## src/rtl/i2c_master_arbiter_if.sv

```systemverilog
// Bus between the requester-side arbiter and the shared I2C master FSM.
// The master modport is the arbiter's view; slave is the requester/master-FSM side.
interface i2c_master_arbiter_if #(
    parameter int NREQ = 4
);
    logic [NREQ-1:0] req;
    logic [NREQ-1:0] rd_wr;
    logic [NREQ-1:0] gnt;
    logic [NREQ-1:0] done;
    logic            err;
    logic            master_busy;
    logic            fsm_select_;
    logic [7:0]      control_reg;
    logic [7:0]      reset_register;

    modport master (
        input  req, rd_wr, master_busy,
        output gnt, done, err, fsm_select_, control_reg, reset_register
    );

    modport slave (
        output req, rd_wr, master_busy,
        input  gnt, done, err, fsm_select_, control_reg, reset_register
    );
endinterface

```

## src/rtl/i2c_master_arbiter.sv

```systemverilog
// Round-robin arbiter sequencing NREQ requesters onto one I2C master FSM.
// Optional hung-master recovery (timeout + reset command) under I2C_ARB_TIMEOUT_EN.
module i2c_master_arbiter #(
    parameter int NREQ        = 4,
    parameter int TIMEOUT_CYC = 1024,
    parameter int RST_HOLD    = 4
) (
    input  logic                  clk,
    input  logic                  rst_,
    i2c_master_arbiter_if.master  bus
);
    localparam int              PW       = $clog2(NREQ);
    localparam logic [NREQ-1:0] GNT_ONE  = NREQ'(1'b1);
    localparam logic [7:0]      CMD_RD   = 8'hAA;
    localparam logic [7:0]      CMD_WR   = 8'h55;
    localparam logic [7:0]      CMD_NONE = 8'h00;

`ifdef I2C_ARB_TIMEOUT_EN
    localparam int          CW        = (TIMEOUT_CYC > 1) ? $clog2(TIMEOUT_CYC) : 1;
    localparam logic [CW-1:0] CNT_LAST = CW'(TIMEOUT_CYC - 1);
    localparam logic [3:0]    HOLD_LAST = 4'(RST_HOLD - 1);
    localparam logic [7:0]    CMD_RST   = 8'hCC;

    typedef enum logic [2:0] {
        ST_IDLE    = 3'd0,
        ST_LAUNCH  = 3'd1,
        ST_RUN     = 3'd2,
        ST_RELEASE = 3'd3,
        ST_RECOVER = 3'd4
    } state_t;

    logic [CW-1:0] cnt_r, cnt_s;
    logic [3:0]    hold_r, hold_s;
    logic          abort_r, abort_s;
    logic          err_r, err_s;
    logic [7:0]    rstreg_r, rstreg_s;
`else
    typedef enum logic [2:0] {
        ST_IDLE    = 3'd0,
        ST_LAUNCH  = 3'd1,
        ST_RUN     = 3'd2,
        ST_RELEASE = 3'd3
    } state_t;

    logic unused_cfg_s;
    assign unused_cfg_s = ^{TIMEOUT_CYC[0], RST_HOLD[0]};
`endif

    state_t          state_r, state_s;
    logic [PW-1:0]   ptr_r, ptr_s;
    logic [PW-1:0]   winner_r, winner_s;
    logic [NREQ-1:0] gnt_r, gnt_s;
    logic [NREQ-1:0] done_r, done_s;
    logic            fsel_r, fsel_s;
    logic [7:0]      ctrl_r, ctrl_s;
    logic [PW-1:0]   pick_s, cand_s;
    logic            found_s;

    // Round-robin search: first requesting index at or after ptr, wrapping.
    always_comb begin
        pick_s  = '0;
        cand_s  = '0;
        found_s = 1'b0;
        for (int i = 0; i < NREQ; i++) begin
            if (int'(ptr_r) + i >= NREQ) begin
                cand_s = PW'(int'(ptr_r) + i - NREQ);
            end else begin
                cand_s = PW'(int'(ptr_r) + i);
            end
            if (!found_s && bus.req[cand_s]) begin
                found_s = 1'b1;
                pick_s  = cand_s;
            end else begin
                found_s = found_s;
            end
        end
    end

    // Next-state and next-output logic for the sequencer.
    always_comb begin
        state_s  = state_r;
        ptr_s    = ptr_r;
        winner_s = winner_r;
        gnt_s    = gnt_r;
        done_s   = '0;
        fsel_s   = fsel_r;
        ctrl_s   = ctrl_r;
`ifdef I2C_ARB_TIMEOUT_EN
        cnt_s    = cnt_r;
        hold_s   = hold_r;
        abort_s  = abort_r;
        err_s    = 1'b0;
        rstreg_s = rstreg_r;
`endif
        case (state_r)
            ST_IDLE: begin
                if (found_s) begin
                    winner_s = pick_s;
                    gnt_s    = GNT_ONE << pick_s;
                    fsel_s   = 1'b0;
                    ctrl_s   = bus.rd_wr[pick_s] ? CMD_RD : CMD_WR;
                    state_s  = ST_LAUNCH;
`ifdef I2C_ARB_TIMEOUT_EN
                    cnt_s    = '0;
                    abort_s  = 1'b0;
`endif
                end else begin
                    state_s = ST_IDLE;
                end
            end
            ST_LAUNCH: begin
                if (bus.master_busy) begin
                    state_s = ST_RUN;
`ifdef I2C_ARB_TIMEOUT_EN
                    cnt_s   = '0;
                end else if (cnt_r == CNT_LAST) begin
                    state_s  = ST_RECOVER;
                    rstreg_s = CMD_RST;
                    hold_s   = 4'd0;
                end else begin
                    cnt_s = cnt_r + CW'(1);
`else
                end else begin
                    state_s = ST_LAUNCH;
`endif
                end
            end
            ST_RUN: begin
                // Completion wins over a timeout reached in the same cycle.
                if (!bus.master_busy) begin
                    state_s = ST_RELEASE;
`ifdef I2C_ARB_TIMEOUT_EN
                end else if (cnt_r == CNT_LAST) begin
                    state_s  = ST_RECOVER;
                    rstreg_s = CMD_RST;
                    hold_s   = 4'd0;
                end else begin
                    cnt_s = cnt_r + CW'(1);
`else
                end else begin
                    state_s = ST_RUN;
`endif
                end
            end
            ST_RELEASE: begin
                done_s  = gnt_r;
                gnt_s   = '0;
                fsel_s  = 1'b1;
                ctrl_s  = CMD_NONE;
                ptr_s   = (winner_r == PW'(NREQ - 1)) ? '0 : winner_r + PW'(1);
                state_s = ST_IDLE;
`ifdef I2C_ARB_TIMEOUT_EN
                err_s   = abort_r;
`endif
            end
`ifdef I2C_ARB_TIMEOUT_EN
            ST_RECOVER: begin
                if (hold_r == HOLD_LAST) begin
                    rstreg_s = CMD_NONE;
                    abort_s  = 1'b1;
                    state_s  = ST_RELEASE;
                end else begin
                    hold_s = hold_r + 4'd1;
                end
            end
`endif
            default: begin
                state_s = ST_IDLE;
                gnt_s   = '0;
                fsel_s  = 1'b1;
                ctrl_s  = CMD_NONE;
`ifdef I2C_ARB_TIMEOUT_EN
                rstreg_s = CMD_NONE;
`endif
            end
        endcase
    end

    // State and registered outputs, cleared asynchronously.
    always_ff @(posedge clk or negedge rst_) begin
        if (!rst_) begin
            state_r  <= ST_IDLE;
            ptr_r    <= '0;
            winner_r <= '0;
            gnt_r    <= '0;
            done_r   <= '0;
            fsel_r   <= 1'b1;
            ctrl_r   <= CMD_NONE;
`ifdef I2C_ARB_TIMEOUT_EN
            cnt_r    <= '0;
            hold_r   <= 4'd0;
            abort_r  <= 1'b0;
            err_r    <= 1'b0;
            rstreg_r <= CMD_NONE;
`endif
        end else begin
            state_r  <= state_s;
            ptr_r    <= ptr_s;
            winner_r <= winner_s;
            gnt_r    <= gnt_s;
            done_r   <= done_s;
            fsel_r   <= fsel_s;
            ctrl_r   <= ctrl_s;
`ifdef I2C_ARB_TIMEOUT_EN
            cnt_r    <= cnt_s;
            hold_r   <= hold_s;
            abort_r  <= abort_s;
            err_r    <= err_s;
            rstreg_r <= rstreg_s;
`endif
        end
    end

    assign bus.gnt         = gnt_r;
    assign bus.done        = done_r;
    assign bus.fsm_select_ = fsel_r;
    assign bus.control_reg = ctrl_r;
`ifdef I2C_ARB_TIMEOUT_EN
    assign bus.err            = err_r;
    assign bus.reset_register = rstreg_r;
`else
    assign bus.err            = 1'b0;
    assign bus.reset_register = CMD_NONE;
`endif
endmodule
```

## src/flat_wrapper.sv

```systemverilog
// flat-port wrapper written by rule: the top's interface ports become plain ports
module i2c_master_arbiter_flat 
#(
    parameter int NREQ        = 4,
    parameter int TIMEOUT_CYC = 1024,
    parameter int RST_HOLD    = 4
)
  (clk, rst_, bus_req, bus_rd_wr, bus_master_busy, bus_gnt, bus_done, bus_err, bus_fsm_select_, bus_control_reg, bus_reset_register);
  i2c_master_arbiter_if #(.NREQ(NREQ)) bus_i ();
  input  logic clk;
  input  logic rst_;
  input wire logic [$bits(bus_i.req)-1:0] bus_req;
  input wire logic [$bits(bus_i.rd_wr)-1:0] bus_rd_wr;
  input wire logic [$bits(bus_i.master_busy)-1:0] bus_master_busy;
  output wire logic [$bits(bus_i.gnt)-1:0] bus_gnt;
  output wire logic [$bits(bus_i.done)-1:0] bus_done;
  output wire logic [$bits(bus_i.err)-1:0] bus_err;
  output wire logic [$bits(bus_i.fsm_select_)-1:0] bus_fsm_select_;
  output wire logic [$bits(bus_i.control_reg)-1:0] bus_control_reg;
  output wire logic [$bits(bus_i.reset_register)-1:0] bus_reset_register;
  assign bus_i.req = bus_req;
  assign bus_i.rd_wr = bus_rd_wr;
  assign bus_i.master_busy = bus_master_busy;
  assign bus_gnt = bus_i.gnt;
  assign bus_done = bus_i.done;
  assign bus_err = bus_i.err;
  assign bus_fsm_select_ = bus_i.fsm_select_;
  assign bus_control_reg = bus_i.control_reg;
  assign bus_reset_register = bus_i.reset_register;
  i2c_master_arbiter #(.NREQ(NREQ), .TIMEOUT_CYC(TIMEOUT_CYC), .RST_HOLD(RST_HOLD)) u_core (.clk(clk), .rst_(rst_), .bus(bus_i));
endmodule
```

## config.mk

```make
export PLATFORM = asap7
export DESIGN_NAME = i2c_master_arbiter_flat
export DESIGN_NICKNAME = d
export VERILOG_FILES = /design/src/rtl/i2c_master_arbiter_if.sv /design/src/rtl/i2c_master_arbiter.sv /design/src/flat_wrapper.sv
export SDC_FILE = /design/constraint.sdc
export NUM_CORES = 1
export LEC_CHECK = 0
export BUFFER_PORTS_ARGS = -buffer_cell BUFx2_ASAP7_75t_R
export CAP_MARGIN = 30
export CORE_MARGIN = 2.5
export CORE_UTILIZATION = 53
export CORNER = BC
export CTS_BUF_LIST = BUFx8_ASAP7_75t_R
export DETAILED_ROUTE_END_ITERATION = 8
export PLACE_DENSITY = 0.9
export SLEW_MARGIN = 25
export SYNTH_ARGS = -nofsm -noshare
export SYNTH_HDL_FRONTEND = slang
export SYNTH_SLANG_ARGS = --single-unit
```

## constraint.sdc

```tcl
# times in ps, capacitances in fF
create_clock -name clk -period 178 [get_ports clk]
set_input_delay 17.8 -clock clk [delete_from_list [all_inputs] [get_ports clk]]
set_output_delay 17.8 -clock clk [all_outputs]
set_load 3 [all_outputs]
```

==> reports/qor.yml, run 1 <==
hold_ws_ps: 0.687
tightest_slew_ps: 56.0
avgSynthCellArea_um2: 0.137
yosys.cell_types.count: 33
nets: 166
power_switching_mw: 0.354
yosys_warnings: 1
finalCriticalPeriod_ps: 172
via_count: 1060
fp.dieW_um: 10.3
cpMostUsedCell: "AO21x1"
critical_path_class: "reg -> reg"
peakVddDrop_v: 0.0204
numCtsBuffers: 3
synth-seq-area-share_pct: 43.2
swShare_pct: 40.5
m4WireLength_um: 40
num_io_pins: 37
fin_crit_sh_pct: 96.9
status: "complete, no violations"
max-slew-margin-rel_pct: 82.5
m3RoutedLength_um: 166
power_frac_clock_pct: 14.7
finalNonFillerCells: 190
hp-class: "in -> async"
start_util_pct: 58.6
place.gp.congestion: 0.485
cap_violations: 0
wl_m2_um: 110
clock_latency_ps: 34
finClkSkew_ps: 1.21
slew_violations: 0
fp.dieH_um: 10.3
dp_hpwl_um: 285
finalWirelength_um: 337
core_um2: 25.5
clockBufferDepth: 2
cp_data_arrival_time_ps: 193
seq_power_share_pct: 29.0
wl_per_cell_um: 1.77
hold_violations: 0
grtUsageTotal_pct: 3.95
path_clk_slew_ps: 10
fmax_mhz: 5800
htree_levels: 1
ant_nets: 0
drc: 0
dieArea_um2: 106
p_int_mw: 0.520
finalSetupTns_ps: 0
root_buffer: "BUFx8"
n_antenna_cell: 0
end_kind: "flop"
grt_max_degree: 18
area_delta_synth_final_pct: 26.5
rows: 18
crit_chain: "NAND2x1 > AO21x1 > AND4x1 > AO21x1 > AO221x1"
critPathMaxStageDelay_ps: 55
slowest_stage: "DFFASRHQNx1"
grt_pass1_vias: 1096
viasPerCell: 5.58
clock-sinks: 17
combPwrFrac_pct: 56.4
timing.final.setup_violations: 0
first_iter_violations: 54
cts_tree: "built"
top_layer_used: "M5"
synth_area_um2: 14.9
portBuffers: 27
syn_inst: 109
power.density_nw_per_um2: 46300
rsz0062_at_grt: "no"
first_pass_iters: 2
grt.overflow.total: 0
dp.cells: 182
startpoint_type: "flop"
grt_pass1_wl_um: 543
cp_data_required_time_ps: 199
critPathMaxFanout: 6
drive_above_1_share_pct: 39.0
leakagePower_nw: 8.83
ys_ff_latch: 17
==> cell usage after synthesis (all sizes together) <==
| cell type | n | area share (%) |
|---|---|---|
| BUF | 18 | 9.6 |
| DFFASRHQN | 17 | 43 |
| INV | 16 | 4.7 |
| AO21 | 8 | 4.8 |
| AND3 | 6 | 4.5 |
| NAND2 | 6 | 3.5 |
| NOR2 | 5 | 2.9 |
| AO32 | 4 | 3.3 |
| AOI21 | 4 | 3.1 |
| OR2 | 4 | 2.3 |
| AND2 | 2 | 1.2 |
| AO221 | 2 | 2.1 |
| NAND3 | 2 | 3.0 |
| OA21 | 2 | 1.4 |
| OAI21 | 2 | 1.6 |
| OR3 | 2 | 1.2 |
| AND4 | 1 | 0.68 |
| AOI211 | 1 | 1.2 |
| OA211 | 1 | 0.78 |
| OA31 | 1 | 1.5 |
| OR4 | 1 | 0.78 |
| TIEHI | 1 | 0.29 |
| TIELO | 1 | 0.29 |
| XNOR2 | 1 | 1.1 |
| XOR2 | 1 | 1.1 |
==> power by group through the flow <==
stage / logic [mW] / clock network, mW / registers [mW]
after floorplan: 0.395 / 0 / 0.257
after global placement: 0.458 / 0 / 0.264
after detailed placement: 0.466 / 0 / 0.265
after CTS: 0.470 / 0.129 / 0.263
after global routing: 0.514 / 0.134 / 0.258
final: 0.493 / 0.128 / 0.253
==> worst max-delay path: cells and delay by family, from the launching register on <==
kind,cells,cell delay [ps]
simple gates,2,51
flops,1,55
compound gates,3,53
==> layout make-up <==
cell class              instances  area [um2]
multi-input cells              56        6.25
well taps                      36        1.05
fillers                       126        6.59
clock inverters                 1      0.0583
clock buffers                   3       0.525
repair buffers                 35        2.70
tie cells                      26        1.14
flip-flops and latches         17        6.44
inverters                      16       0.700
==> metal layers <==
layer | track usage, % | up-vias
M7 | 0 | -
M6 | 0 | 0
M5 | 1.61 | 0
M4 | 2.44 | 21
M3 | 8.11 | 74
M2 | 7.06 | 558
M1 | - | 407
==> cells by family after synthesis <==
kind of cell,count (synthesis),synth area share [%]
other,2,0.587
XOR/XNOR,2,2.15
buffers and inverters,34,14.3
AND/OR/NAND/NOR,29,20.1
AO/OA/AOI/OAI,25,19.6
flip-flops,17,43.2
==> worst paths after layout <==
kind                       cells past startpoint                   endpoint              startpoint  slack, ps
max in group asynchronous                      2     u_core.bus.fsm_select_                    rst_        147
setup / recovery                               5  u_core.bus.control_reg[5]         u_core.ptr_r[0]          6
min in group clk                               3          u_core.state_r[0]         bus_master_busy          2
setup reg to reg                               5  u_core.bus.control_reg[5]         u_core.ptr_r[0]          6
hold / removal                                 2  u_core.bus.control_reg[6]                    rst_        0.7
hold reg to reg                                1     u_core.bus.fsm_select_  u_core.bus.fsm_select_         40
==> cells in the final DEF, fill, tap and decap left out, drive strengths merged <==
cell / instances
OR3: 2
AO32: 4
NAND2: 6
OA31: 1
DFFASRHQN: 17
AND4: 1
TIEHI: 17
AO21: 8
AND2: 2
AND3: 6
NOR2: 5
BUF: 38
OAI21: 2
OA211: 1
INV: 17
OA21: 2
TIELO: 9
AOI21: 4
XOR2: 1
XNOR2: 1
OR2: 4
NAND3: 2
AOI211: 1
OR4: 1
AO221: 2
==> repair_timing <==
| item | CTS | global route |
|---|---|---|
| setup buffers | 0 | 2 |
| hold buffers | 2 | 0 |
| endpoints found under the hold margin | 18 | 0 |
| endpoints found under the setup margin | 0 | 1 |
| resized for setup | 0 | 0 |
==> per-stage QoR <==
step	instance area (um2)	worst slack [ps]	util (%)	total power, mW
3_5_place_dp	17.9	1.69	70.3	0.731
6_report	18.9	5.50	74.1	0.874
4_1_cts	18.6	0.915	73.2	0.862
5_1_grt	18.9	1.15	74.1	0.906
3_3_place_gp	17.9	6.17	70.3	0.722
2_1_floorplan	16.0	17.0	-	0.652
No activity file was read; power rests on OpenSTA's default activity.
==> run 2, diff against run 1 <==
--- a/config.mk
+++ b/config.mk
@@ -8,3 +8,3 @@
 export BUFFER_PORTS_ARGS = -buffer_cell BUFx2_ASAP7_75t_R
-export CAP_MARGIN = 30
+export CORE_ASPECT_RATIO = 0.75
 export CORE_MARGIN = 2.5
==> constraint.sdc (replaced) <==
# times in ps, capacitances in fF
create_clock -name clk -period 178 [get_ports clk]
set_input_delay 26.7 -clock clk [delete_from_list [all_inputs] [get_ports clk]]
set_output_delay 26.7 -clock clk [all_outputs]
set_load 3 [all_outputs]
==> reports/qor.yml, run 2 (synthesized netlist as in run 1, its figures left out) <==
status: "complete, but fails checks"
violations: "hold timing"
viasPerCell: 5.51
grtUsageTotal_pct: 3.68
power.density_nw_per_um2: 46100
rsz0062_at_grt: "yes"
fp.dieW_um: 11.1
clockBufferDepth: 2
crit-reg2reg-launch: "u_core.ptr_r[1]"
grt_max_degree: 18
hold_ws_ps: -0.830
slew_violations: 0
via_count: 1008
final_area_um2: 18.4
num_io_pins: 37
end_kind: "flop"
portBuffers: 27
placed_area_um2: 17.8
cp-startpoint: "u_core.ptr_r[1]"
m4WireLength_um: 47
core_um2: 26.1
numCtsBuffers: 3
clock-sinks: 17
hold_violations: 2
leakagePower_nw: 8.53
finalCriticalPeriod_ps: 175
wl_per_cell_um: 1.72
dieArea_um2: 107
drive_above_1_share_pct: 37.1
place.gp.congestion: 0.492
fmax_mhz: 5710
startpoint_type: "flop"
area_delta_synth_final_pct: 23.6
peakVddDrop_v: 0.00938
final_cell_mix: "BUFx2 (28), INVx1 (17), DFFASRHQNx1 (17), TIEHIx1 (17), TIELOx1 (9)"
hp-class: "in -> async"
n_antenna_cell: 0
start_util_pct: 57.1
first_iter_violations: 9
drc: 0
layout.cells.most_common: "BUFx2"
grt_pass1_vias: 985
grt.overflow.total: 0
rows: 16
ant_nets: 0
timing.final.setup_violations: 0
cp_data_arrival_time_ps: 194
nets: 163
critPathMaxFanout: 6
root_buffer: "BUFx8"
fin_crit_sh_pct: 98.3
cts_tree: "built"
dp_hpwl_um: 274
clock_latency_ps: 33
critical_path_class: "reg -> reg"
first_pass_iters: 2
m3RoutedLength_um: 150
cp_data_required_time_ps: 197
fp.dieH_um: 9.59
htree_levels: 1
cts_setup_buffers: 0
grt_pass1_wl_um: 497
finClkSkew_ps: 1.28
max-slew-margin-rel_pct: 83.2
path_clk_slew_ps: 10
finalWirelength_um: 315
tightest_slew_ps: 53.8
cap_violations: 0
finalSetupTns_ps: 0
wl_m2_um: 94
==> run 2: changes by cell type in the layout (fill, tap and decap cells not counted) <==
| cell | delta |
|---|---|
| INVx1 | +1 |
| BUFx6f | -1 |
| BUFx2 | -1 |
| BUFx3 | -1 |
| INVx2 | -1 |
==> run 2: final cells by class <==
cell class	count	area, um2
Clock buffer	3	0.525
Clock inverter	1	0.0437
Fill cell	147	7.70
Inverter	16	0.700
Multi-Input combinational cell	56	6.25
Sequential cell	17	6.44
Tap cell	32	0.933
Tie cell	26	1.14
Timing Repair Buffer	32	2.39
==> run 2: routing by layer <==
metal | GRT usage (%) | part of all wire [%]
M7 | 0 | 0
M6 | 0 | 0
M5 | 1.39 | 7.3
M4 | 2.94 | 15
M3 | 7.49 | 48
M2 | 6.25 | 30
==> run 2: final timing paths <==
path,end,slack (ps),depth (start not counted)
max,u_core.bus.control_reg[5],3,6
min,u_core.bus.done[1],-0.8,1
max reg2reg,u_core.bus.control_reg[5],3,6
min reg2reg,u_core.bus.fsm_select_,40,1
max in group asynchronous,u_core.bus.fsm_select_,150,1
min in group clk,u_core.state_r[0],11,3
==> run 2: what timing repair did <==
action / in CTS / in global routing
endpoints found under the hold margin: 1 / 0
hold buffers: 1 / 0
gates resized for setup: 0 / 0
endpoints found under the setup margin: 0 / 1
==> run 2: worst max-delay path: stages, from the launching register on <==
cell and delay [ps]:
DFFASRHQNx1 56, BUFx3 21, NAND2x1 6, OA211x2 29
NAND2x1 13, AND2x2 19, AO221x1 18
==> run 2: per-stage QoR <==
| stage | hold slack (ps) | setup slack (ps) | util, % | instances | total power, mW |
|---|---|---|---|---|---|
| floorplan | 0.908 | 17.0 | - | 133 | 0.652 |
| global placement | 33.6 | 9.42 | 68.1 | 178 | 0.723 |
| detailed placement | 34.0 | 6.11 | 68.1 | 178 | 0.732 |
| CTS | 0.297 | 4.46 | 70.5 | 183 | 0.856 |
| global route | 0.695 | -0.749 | 70.5 | 183 | 0.882 |
| finish | -0.830 | 2.99 | 70.5 | 183 | 0.849 |
==> run 2: where the power goes <==
part | total [mW] | leakage (nW) | switching [mW] | internal (mW)
Clock | 0.123 | 0.473 | 0.0452 | 0.0776
Sequential | 0.255 | 1.88 | 0.0472 | 0.208
Combinational | 0.471 | 6.17 | 0.250 | 0.221
Total | 0.849 | 8.53 | 0.342 | 0.507
==> run 3, diff against run 2 <==
Settings changed: CORE_MARGIN 2.5 to default.
==> reports/qor.yml, run 3 (synthesized netlist as in run 1, its figures left out) <==
m3RoutedLength_um: 130
r2r_end: "u_core.bus.control_reg[5]"
fin_crit_sh_pct: 99.3
combPwrFrac_pct: 55.7
leakagePower_nw: 8.72
finClkSkew_ps: 1.26
hold_ws_ps: -0.438
path_clk_slew_ps: 10
cp_data_arrival_time_ps: 197
utilization_pct: 71.1
htree_levels: 1
power.density_nw_per_um2: 46400
via_count: 1052
start_util_pct: 57.1
dp_hpwl_um: 218
finalCriticalPeriod_ps: 177
viasPerCell: 5.72
cp-startpoint: "u_core.ptr_r[1]"
fp.dieH_um: 6.59
cts_tree: "built"
max-slew-margin-rel_pct: 82.7
ant_nets: 0
crit-reg2reg-launch: "u_core.ptr_r[1]"
finalWirelength_um: 269
r2r_cells: 6
final_area_um2: 18.6
grt_pass1_vias: 1008
fp.dieW_um: 8.13
clock-sinks: 17
dp.cells: 178
timing.final.setup_violations: 0
fmax_mhz: 5660
grt_pass1_wl_um: 436
seq_power_share_pct: 29.7
final_cell_mix: "BUFx2 (28), DFFASRHQNx1 (17), TIEHIx1 (17)"
swShare_pct: 40.3
grt_max_degree: 18
clockBufferDepth: 2
portBuffers: 27
layout.cells.most_common: "BUFx2"
core_um2: 26.1
rows: 16
drc: 0
wl_m2_um: 92
cts_resized: 0
power_frac_clock_pct: 14.6
cap_violations: 0
root_buffer: "BUFx8"
m4WireLength_um: 31
wl_per_cell_um: 1.46
dieArea_um2: 53.6
num_io_pins: 37
critPathCapture: "u_core.bus.control_reg[5]"
place.gp.congestion: 0.473
grt.overflow.total: 0
end_kind: "flop"
nets: 164
numCtsBuffers: 3
fin_ws_ps: 1.28
top_layer_used: "M5"
grtUsageTotal_pct: 6.42
first_pass_iters: 3
power.total_mw: 0.863
placed_area_um2: 17.8
slew_violations: 0
first_iter_violations: 20
area_delta_synth_final_pct: 24.6
critical_path_class: "reg -> reg"
power_switching_mw: 0.347
clock_latency_ps: 33
reg2reg_slack_ps: 1
cp_data_required_time_ps: 198
fillers: 138
hp-class: "in -> async"
hold_violations: 1
startpoint_type: "flop"
drive_above_1_share_pct: 38.2
place_ws_ps: 3.12
status: "complete, but fails checks"
p_int_mw: 0.515
finalSetupTns_ps: 0
peakVddDrop_v: 0.00880
n_antenna_cell: 0
tightest_slew_ps: 55.5
critPathMaxFanout: 5
violations: "hold timing"
finalNonFillerCells: 184
[run 3: worst min path at each step]
| stage | to | slack, ps | depth (start not counted) |
|---|---|---|---|
| after detailed placement | u_core.bus.gnt[3] | 34 | 1 |
| after global placement | u_core.bus.gnt[3] | 34 | 1 |
| final | u_core.bus.gnt[3] | -0.4 | 1 |
| after CTS | u_core.bus.gnt[3] | 0.04 | 1 |
| after floorplan | u_core.bus.fsm_select_ | 0.9 | 0 |
| after global routing | u_core.bus.gnt[3] | 0.6 | 1 |
[run 3: what timing repair did]
item | 4_1_cts | 5_1_grt
endpoints found under the hold margin | 0 | 1
hold buffers | 0 | 1
endpoints found under the setup margin | 0 | 2
setup buffers | 0 | 1
[run 3: power by group through the flow]
stage          clock network, mW  registers [mW]  logic, mW
2_1_floorplan                  0           0.257      0.395
3_3_place_gp                   0           0.261      0.455
3_5_place_dp                   0           0.263      0.461
4_1_cts                    0.127           0.261      0.464
5_1_grt                    0.131           0.259      0.499
6_report                   0.126           0.256      0.481
[run 3: critical path: stages, from the launching register on]
cell         delay, ps
DFFASRHQNx1         51
BUFx6f              18
OR2x2               16
AO21x1              17
AND4x1              27
AO21x1              13
AO221x1             20
[run 3: routing by layer]
| layer | GRT usage, % | vias to the layer above |
|---|---|---|
| M7 | 0 | - |
| M6 | 0 | 0 |
| M5 | 2.12 | 0 |
| M4 | 4.08 | 19 |
| M3 | 13.6 | 68 |
| M2 | 11.7 | 562 |
| M1 | - | 403 |
[run 3: final cells by class]
type / instances / area, um2 / share of cell area (%)
Clock buffer: 3 / 0.525 / 2.82
Clock inverter: 1 / 0.0583 / 0.314
Inverter: 16 / 0.700 / 3.76
Multi-Input combinational cell: 56 / 6.25 / 33.6
Sequential cell: 17 / 6.44 / 34.7
Tap cell: 32 / 0.933 / 5.02
Tie cell: 26 / 1.14 / 6.12
Timing Repair Buffer: 33 / 2.54 / 13.6
